File: src/rtl/mmio_uart_tx.sv
// Memory-mapped UART transmitter with a small TX FIFO.
// Register window: TXDATA at BASE_ADDR+0 (write pushes a byte), STATUS at
// BASE_ADDR+4 (read {overflow, full, empty, busy}; write bit 3 clears overflow).
// Frames are 8N1, LSB first, each bit lasting CLKS_PER_BIT clocks.
module mmio_uart_tx #(
    parameter int unsigned    W            = 32,
    parameter int unsigned    CLKS_PER_BIT = 16,
    parameter logic [W-1:0]   BASE_ADDR    = 32'h0000_1000,
    parameter int unsigned    DEPTH        = 4
) (
    input  logic         clk_t,
    input  logic         rst_t,
    input  logic         wr_en,
    input  logic         rd_en,
    input  logic [W-1:0] addr,
    input  logic [W-1:0] wdata,
    output logic [W-1:0] rdata,
    output logic         tx,
    output logic         busy
);

    localparam int unsigned  AW          = $clog2(DEPTH);
    localparam int unsigned  BW          = $clog2(CLKS_PER_BIT);
    localparam logic [W-1:0] TXDATA_ADDR = BASE_ADDR;
    localparam logic [W-1:0] STATUS_ADDR = BASE_ADDR + W'(32'd4);
    localparam logic [BW-1:0] BAUD_RELOAD = BW'(CLKS_PER_BIT - 1);
    localparam logic [AW:0]  FULL_COUNT  = (AW+1)'(DEPTH);

    typedef enum logic [1:0] {
        IDLE  = 2'd0,
        START = 2'd1,
        DATA  = 2'd2,
        STOP  = 2'd3
    } state_t;

    // Transmitter state
    state_t        state_r;
    state_t        state_s;
    logic [BW-1:0] baud_r;
    logic [2:0]    bit_r;
    logic [7:0]    shift_r;
    logic          tx_r;

    // FIFO state
    logic [7:0]    mem_r [DEPTH];
    logic [AW-1:0] wptr_r;
    logic [AW-1:0] rptr_r;
    logic [AW:0]   count_r;
    logic          ovf_r;

    // Decoded strobes and FSM controls
    logic          push_s;
    logic          accept_s;
    logic          drop_s;
    logic          clr_ovf_s;
    logic          pop_s;
    logic          enter_s;
    logic          shift_s;
    logic          tx_s;
    logic          baud_done_s;
    logic          fifo_empty_s;
    logic          fifo_full_s;
    logic          busy_s;
    logic          unused_wdata_s;

    assign fifo_empty_s = (count_r == {(AW+1){1'b0}});
    assign fifo_full_s  = (count_r == FULL_COUNT);
    assign busy_s       = (state_r != IDLE) | ~fifo_empty_s;
    assign baud_done_s  = (baud_r == {BW{1'b0}});

    // A push while full is only accepted when the transmitter frees a slot on the same edge.
    assign push_s    = wr_en & (addr == TXDATA_ADDR);
    assign accept_s  = push_s & (~fifo_full_s | pop_s);
    assign drop_s    = push_s & fifo_full_s & ~pop_s;
    assign clr_ovf_s = wr_en & (addr == STATUS_ADDR) & wdata[3];

    assign unused_wdata_s = ^wdata[W-1:8];

    assign tx   = tx_r;
    assign busy = busy_s;

    // FSM state register
    always_ff @(posedge clk_t) begin
        if (rst_t) begin
            state_r <= IDLE;
        end else begin
            state_r <= state_s;
        end
    end

    // FSM next-state, pop/shift controls and next line level
    always_comb begin
        state_s = state_r;
        pop_s   = 1'b0;
        enter_s = 1'b0;
        shift_s = 1'b0;
        tx_s    = 1'b1;
        case (state_r)
            IDLE: begin
                tx_s = 1'b1;
                if (!fifo_empty_s) begin
                    pop_s   = 1'b1;
                    enter_s = 1'b1;
                    state_s = START;
                end else begin
                    state_s = IDLE;
                end
            end
            START: begin
                tx_s = 1'b0;
                if (baud_done_s) begin
                    enter_s = 1'b1;
                    state_s = DATA;
                end else begin
                    state_s = START;
                end
            end
            DATA: begin
                tx_s = shift_r[0];
                if (baud_done_s) begin
                    enter_s = 1'b1;
                    shift_s = 1'b1;
                    if (bit_r == 3'd7) begin
                        state_s = STOP;
                    end else begin
                        state_s = DATA;
                    end
                end else begin
                    state_s = DATA;
                end
            end
            STOP: begin
                tx_s = 1'b1;
                if (baud_done_s) begin
                    enter_s = 1'b1;
                    // Chain straight into the next frame so queued bytes leave without a gap.
                    if (!fifo_empty_s) begin
                        pop_s   = 1'b1;
                        state_s = START;
                    end else begin
                        state_s = IDLE;
                    end
                end else begin
                    state_s = STOP;
                end
            end
            default: begin
                tx_s    = 1'b1;
                state_s = IDLE;
            end
        endcase
    end

    // Baud timing, bit index, shift register and registered serial line
    always_ff @(posedge clk_t) begin
        if (rst_t) begin
            baud_r  <= {BW{1'b0}};
            bit_r   <= 3'd0;
            shift_r <= 8'd0;
            tx_r    <= 1'b1;
        end else begin
            tx_r <= tx_s;
            if (enter_s) begin
                baud_r <= BAUD_RELOAD;
            end else if (!baud_done_s) begin
                baud_r <= baud_r - BW'(1'b1);
            end
            if (pop_s) begin
                shift_r <= mem_r[rptr_r];
                bit_r   <= 3'd0;
            end else if (shift_s) begin
                shift_r <= {1'b0, shift_r[7:1]};
                bit_r   <= bit_r + 3'd1;
            end
        end
    end

    // FIFO storage; stale entries are harmless because the pointers are reset
    always_ff @(posedge clk_t) begin
        if (!rst_t && accept_s) begin
            mem_r[wptr_r] <= wdata[7:0];
        end
    end

    // FIFO pointers, occupancy and sticky overflow
    always_ff @(posedge clk_t) begin
        if (rst_t) begin
            wptr_r  <= {AW{1'b0}};
            rptr_r  <= {AW{1'b0}};
            count_r <= {(AW+1){1'b0}};
            ovf_r   <= 1'b0;
        end else begin
            if (accept_s) begin
                wptr_r <= wptr_r + AW'(1'b1);
            end
            if (pop_s) begin
                rptr_r <= rptr_r + AW'(1'b1);
            end
            case ({accept_s, pop_s})
                2'b10:   count_r <= count_r + (AW+1)'(1'b1);
                2'b01:   count_r <= count_r - (AW+1)'(1'b1);
                default: count_r <= count_r;
            endcase
            // A new overflow wins over a clear on the same edge.
            if (drop_s) begin
                ovf_r <= 1'b1;
            end else if (clr_ovf_s) begin
                ovf_r <= 1'b0;
            end
        end
    end

    // Load data: only STATUS returns content, everything else reads as zero
    always_comb begin
        rdata = {W{1'b0}};
        if (rd_en && (addr == STATUS_ADDR)) begin
            rdata = {{(W-4){1'b0}}, ovf_r, fifo_full_s, fifo_empty_s, busy_s};
        end else begin
            rdata = {W{1'b0}};
        end
    end

endmodule

File: config.mk
export PLATFORM = ihp-sg13g2
export DESIGN_NAME = mmio_uart_tx
export DESIGN_NICKNAME = d
export VERILOG_FILES = /design/src/rtl/mmio_uart_tx.sv
export SDC_FILE = /design/constraint.sdc
export NUM_CORES = 1
export LEC_CHECK = 0
export ABC_CLOCK_PERIOD_IN_PS = 1700
export BUFFER_PORTS_ARGS = -buffer_cell sg13g2_buf_2
export CAP_MARGIN = 10
export CORE_MARGIN = 20
export CORE_UTILIZATION = 47
export DETAILED_ROUTE_END_ITERATION = 8
export PLACE_DENSITY = 0.75
export SYNTH_ARGS = -nofsm -noshare
export SYNTH_HDL_FRONTEND = slang
export SYNTH_SLANG_ARGS = --single-unit
File: constraint.sdc
create_clock -name clk_t -period 1.7 [get_ports clk_t]
set_clock_uncertainty 0.05 [all_clocks]
set_input_delay 0.34 -clock clk_t [delete_from_list [all_inputs] [get_ports clk_t]]
set_output_delay 0.34 -clock clk_t [all_outputs]
set_load 0.02 [all_outputs]
# After elaboration in Yosys (flattened, before gate mapping)
# Memory sizes are Yosys's and may differ from the RTL's. A register that Yosys moved wholly into a read port is not among the register bits.
# Cells that the tools add are included.
# Widths: inputs -> output; s select.
# word_totals
register_bits	26
mem_bits_rw	32
word_cells	75
inputBits	68
output_inout_bits	34
mem_count	1
# mem_list
memory	words	word_bits	read_ports	rd_clocked_by_memory_dff	write_ports	line_no	text
mem_r	4	8	1	1	1	45	logic [7:0] mem_r [DEPTH];
# classes
n_mux	25
n_eq_ne	10
n_reduce_logical	13
addsub	6
bitwise	11
# ops
cell	count
$eq 32x13->1 const B	2
$mux 8	2
$mux 4	3
$mux 1	10
$mux 2	5
$pmux 2 s4	1
$reduce_bool 2->1	4
$add 3x1->3 const B	2
$and 1x1->1	6
$eq 2x2->1 const B	3
$eq 3x3->1 const B	2
$pmux 3 s2	1
$add 2x1->2 const B	2
$eq 2x1->1 const B	2
$logic_not 4->1	1
$pmux 1 s2	2
$reduce_or 2->1	2
$sub 4x1->4 const B	1
$logic_not 3->1	1
$not 1->1	3
$pmux 1 s3	1
$reduce_or 3->1	1
$sub 3x1->3 const B	1
$logic_and 1x1->1	2
4 further kinds	5

# Logic depth before layout (Yosys ltp)
# logic_depth
depth_word	9
depth_mapped	7
mapped_depth_nobuf	5

# Least setup slack after synthesis
# OpenSTA, ideal clock, no wires.
# synth_path
path_kind	in2reg
start	in addr[29]
end	mem mem_r[0][0]
arrival_ns	1.526
setup_ns	0.122
cell_stages	5
path_buffers	0
path_slack_ns	0.002
required_time_ns	1.528
path_cell_list	nor4_2 and4_1 nand4_1 nor4_2 mux2_1
# synth_via
elab_chain_cells	6
# synth_lines
element	line_no	text
start: declaration	15	input logic [W-1:0] addr,
$eq 32x13->1	72	assign push_s = wr_en & (addr == TXDATA_ADDR);
$and 1x1->1	72	
$and 1x1->1	73	assign accept_s = push_s & (~fifo_full_s | pop_s);
$logic_and 1x1->1	180	if (!rst_t && accept_s) begin
$mux 1	180	
$mux 1 (not written as such)	181	mem_r[wptr_r] <= wdata[7:0];
end: declaration	45	
# Every way passes these cells.

# Final worst setup path
# layout_path
start	in addr[29]
end	out rdata[3]
# layout_via
elab_chain_cells	3
# layout_lines
element	line_no	text
$eq 32x13->1	216	if (rd_en && (addr == STATUS_ADDR)) begin
$logic_and 1x1->1	216	
$mux 4	216	
end: declaration	17	output logic [W-1:0] rdata,
# Every way passes these cells.

==> tab_implementation.tex <==
\begin{tabular}{lr}
\hline
Metric & Value \\
\hline
\multicolumn{2}{l}{\textbf{Run status}} \\
\quad Outcome & finished with violations \\
\quad Violated checks & fanout limit \\
\multicolumn{2}{l}{\textbf{STA}} \\
\quad Hold WS & 174 ps \\
\quad Min Tclk post-route & 1660 ps \\
\quad Max-fanout violation count & 1 \\
\quad Final critical-path share of the clock period & between 90\% and 100\% \\
\quad Setup-violating endpoint count in the final report & 0 \\
\quad Number of pins with negative max-slew slack in the final report & 0 \\
\quad Worst slew margin relative to its limit & between 80\% and 90\% \\
\quad Number of hold violations in the final report & 0 \\
\quad Slew at the pin with the worst max-slew slack & a little over 400 ps \\
\quad Peak Freq & about 0.60 GHz \\
\multicolumn{2}{l}{\textbf{Routing}} \\
\quad Count of routing violations after the opening detailed-route iteration & 103 \\
\quad Via total after detailed routing & between 2000 and 2500 \\
\quad DR vias/cell & $\sim$5 \\
\quad Final wirelength & between 10000 and 15000 um \\
\quad Wire length on Metal4 & $\sim$43 um \\
\quad Average wire per cell in the routed design & 24.1 um \\
\quad Wl on Metal2 & approximately 6300 um \\
\quad Iteration count of the initial detailed-routing pass & 4 \\
\quad Routed Metal3 length & roughly 3800 um \\
\quad Remaining design rule violation count & 0 \\
\quad Post-DRT Antenna Nets & 0 \\
\multicolumn{2}{l}{\textbf{Final layout}} \\
\quad Post-layout nets & 487 \\
\quad Utilization after layout & 61.2\% \\
\quad Post-route cell area & $\sim$7100 um\^{}2 \\
\quad Layout overhead on the synthesized area & 25.1\% \\
\quad Diodes inserted & 0 \\
\quad Share of post-route cells with drive strength above 1 & between 20\% and 30\% \\
\multicolumn{2}{l}{\textbf{Worst setup path}} \\
\quad Max stage delay on crit path & between 150 and 200 ps \\
\quad Arr. time, crit path & 1270 ps \\
\quad CP Max Fanout & 4 \\
\quad Reg2Reg Setup Slack & 250 ps \\
\quad Worst Reg2Reg Path Length in Cells & 6 \\
\quad Ordered cell list for the critical path & buf\_2 > nor4\_2 > nand4\_1 > buf\_2 > nor4\_2 > buf\_2 > and2\_1 > buf\_2 \\
\quad R2R Path Start & baud\_r[2]\$\_SDFFE\_PP0P\_ \\
\quad Cell with the most instances on the worst path & buf\_2 \\
\quad Critical path startpoint category & input pin \\
\quad Library cell contributing the largest single delay on the critical path & nor4\_2 \\
\quad Endpoint of the worst-slack reg-to-reg timing path & mem\_r[3][2]\$\_DFFE\_PP\_ \\
\quad Data required time of the worst path & 1310 ps \\
\quad Element type at the critical path end & output pin \\
\quad Worst setup path category & in -> out \\
\multicolumn{2}{l}{\textbf{Global routing}} \\
\quad Metal3 GRT Util & 8.57\% \\
\quad Sum of overflow across all layers after global routing & 0 \\
\quad Busiest grt layer & Metal2 \\
\quad Metal4 capacity usage during global routing & 0\% \\
\quad Largest net degree at the start of global routing & 17 \\
\quad Fraction of Metal2 tracks used by global routing & a little under a fifth \\
\quad Global-route wire length before repair & between 15000 and 20000 um \\
\quad Gr usage total & between 6 and 7\% \\
\quad Number of global-route vias before repair & 2287 \\
\quad Number of antenna violations at the first check in global routing & 0 \\
\multicolumn{2}{l}{\textbf{Synth}} \\
\quad Synthesized instance count & 284 \\
\quad Post-synth top cells & 60 x dfrbpq\_1, 40 x mux2\_1, 36 x buf\_1 \\
\quad Yosys reg bits & 60 \\
\quad Most area-consuming cells after synthesis & dfrbpq\_1 52\%, mux2\_1 13\%, mux4\_1 5.4\%, buf\_1 4.6\%, nor4\_2 3.9\% \\
\quad Portion of the post-synthesis area used by sequential elements & 52.1\% \\
\quad Area leader, netlist & dfrbpq\_1 \\
\quad Total of warnings raised by yosys & 1 \\
\quad Post-Synthesis Cell Area & between 5000 and 6000 um\^{}2 \\
\quad Area share of the largest cell type after synthesis & a little over half \\
\quad Post-synthesis cell type count & 30 \\
\quad Most frequent cell after synthesis & dfrbpq\_1 \\
\quad Mean area per synthesized cell & roughly 20 um\^{}2 \\
\quad Most frequently used flop master after synthesis & dfrbpq\_1 \\
\multicolumn{2}{l}{\textbf{Power}} \\
\quad P per Cell Area & 582 nW/um\^{}2 \\
\quad Peak VDD IR & 8.52 mV \\
\quad Total leakage power & between 300 and 400 nW \\
\multicolumn{2}{l}{\textbf{Place}} \\
\quad Count of buffers inserted at the top-level ports & just under 50 \\
\quad Post-Place Cell Area & roughly 6600 um\^{}2 \\
\quad Weighted congestion reported at the end of routability-driven placement & 0.475 \\
\quad Detail Placement HPWL & 8060 um \\
\multicolumn{2}{l}{\textbf{Min path}} \\
\quad Worst min path class & in -> reg \\
\quad Start point of the worst hold path & wdata[1] \\
\quad Depth of the worst hold-timing path & 2 \\
\quad Destination of the worst hold path & mem\_r[3][1]\$\_DFFE\_PP\_ \\
\multicolumn{2}{l}{\textbf{Clocking}} \\
\quad CTS tree & done \\
\quad Clk Tree Root Cell & buf\_4 \\
\quad Clock sinks & 60 \\
\quad Post-CTS Hold Buffers & 0 \\
\quad Number of buffers created by CTS & 17 \\
\quad Maximum buffer depth of the clock tree & 2 \\
\quad Insertion delay of the later-clocked pin in the worst-skew pair & between 300 and 400 ps \\
\quad Clock transition at path regs & 30 ps \\
\quad H-Tree Level Count & 4 \\
\multicolumn{2}{l}{\textbf{Floorplanning}} \\
\quad Initial standard-cell utilization of the core & 48.9\% \\
\quad Number of top-level pins & roughly 100 \\
\quad Overall die height & about 150 um \\
\quad TAP cells & 0 \\
\quad Die area & roughly 22000 um\^{}2 \\
\quad Horizontal die dimension & around 150 um \\
\quad Area of the core & between 10000 and 15000 um\^{}2 \\
\quad Count of standard-cell rows & 28 \\
\multicolumn{2}{l}{\textbf{Flow run}} \\
\quad Max-cap viol count & 0 \\
\hline
\end{tabular}
## cells in the final DEF, fill, tap and decap left out
| cell | n |
|---|---|
| and2_1 | 9 |
| a21oi_1 | 20 |
| inv_1 | 8 |
| nor3_1 | 6 |
| dfrbpq_1 | 60 |
| nand2_1 | 16 |
| a21o_1 | 3 |
| nor2_1 | 20 |
| tielo | 28 |
| nor4_2 | 11 |
| buf_4 | 2 |
| nor2b_1 | 4 |
| nand3b_1 | 1 |
| and3_2 | 1 |
| nand2b_1 | 6 |
| nand4_1 | 3 |
| xor2_1 | 4 |
| or2_1 | 1 |
| tiehi | 60 |
| nor4_1 | 2 |
| or4_1 | 2 |
| buf_2 | 53 |
| nand3_1 | 7 |
| xnor2_1 | 2 |
| buf_1 | 10 |
| mux4_1 | 8 |
| o21ai_1 | 5 |
| and3_1 | 1 |
| mux2_1 | 40 |
| a22oi_1 | 7 |
| and4_1 | 2 |
| buf_8 | 19 |
## sequential cells by signal, indices dropped and copies added, names as in the netlist, named ones only
name and cells:
bit_r 3, tx 1, state_r 2, rptr_r 2, wptr_r 2, shift_r 8, ovf_r 1, count_r 3
baud_r 4, mem_r 32
## report_power, final
group          switching [mW]  total, mW  internal [mW]
Clock                   0.397       1.11          0.714
Combinational           0.394      0.818          0.424
Sequential              0.113       2.18           2.07
Total                   0.904       4.11           3.21
## through the flow
| step | setup WS [ps] | cells | setup TNS [ps] | power [mW] |
|---|---|---|---|---|
| floorplan | 1.89 | 370 | 0 | 2.83 |
| global placement | 4.11 | 398 | 0 | 3.00 |
| detailed placement | -39.3 | 398 | -136 | 3.02 |
| CTS | 26.2 | 419 | 0 | 4.14 |
| global route | -33.7 | 421 | -86.3 | 4.27 |
| finish | 37.4 | 421 | 0 | 4.11 |
## routing by layer
layer / vias up / share of wire, %
Metal5: - / 0
Metal4: 0 / 0.42
Metal3: 6 / 37
Metal2: 933 / 62
Metal1: 1231 / -
## kinds of logic (layout without fill, tap and decap cells)
family	count (synthesis)	in the layout	share of synthesized area, %
AOI/OAI and AO/OA	35	35	6.04
xor gates and xnor gates	6	6	1.54
buffers and inverters	41	92	5.18
DFF	60	60	52.1
muxes	48	48	18.3
other	2	88	0.257
and+or+nand+nor	92	92	16.7
## critical path: cells and delay by family
kind | cells | cell delay (ps)
buffers and inverters | 4 | 410
AND/OR/NAND/NOR | 4 | 530
## cell type report
class	instances	area (um^2)
Clock buffer	17	392
Clock inverter	4	21.8
Fill cell	595	4470
Inverter	4	21.8
Multi-Input combinational cell	181	2410
Sequential cell	60	2940
Tie cell	88	639
Timing Repair Buffer	67	639
## what timing repair did
action | in CTS | in global routing
cloned | 0 | 0
setup endpoints to repair | 4 | 4
gates resized for setup | 1 | 1
pin swaps | 2 | 2
setup buffers | 0 | 2
## how the worst max path moves through the flow
stage	to	cells after the start	startpoint	slack (ps)
3_5_place_dp	rdata[0]	7	addr[29]	-40
5_1_grt	rdata[3]	8	addr[29]	-30
2_1_floorplan	mem_r[0][0]$_DFFE_PP_	5	addr[29]	2
6_report	rdata[3]	8	addr[29]	40
3_3_place_gp	rdata[1]	7	addr[29]	4
4_1_cts	rdata[0]	7	addr[26]	30
Note: power is estimated with default switching activity, not from simulation.
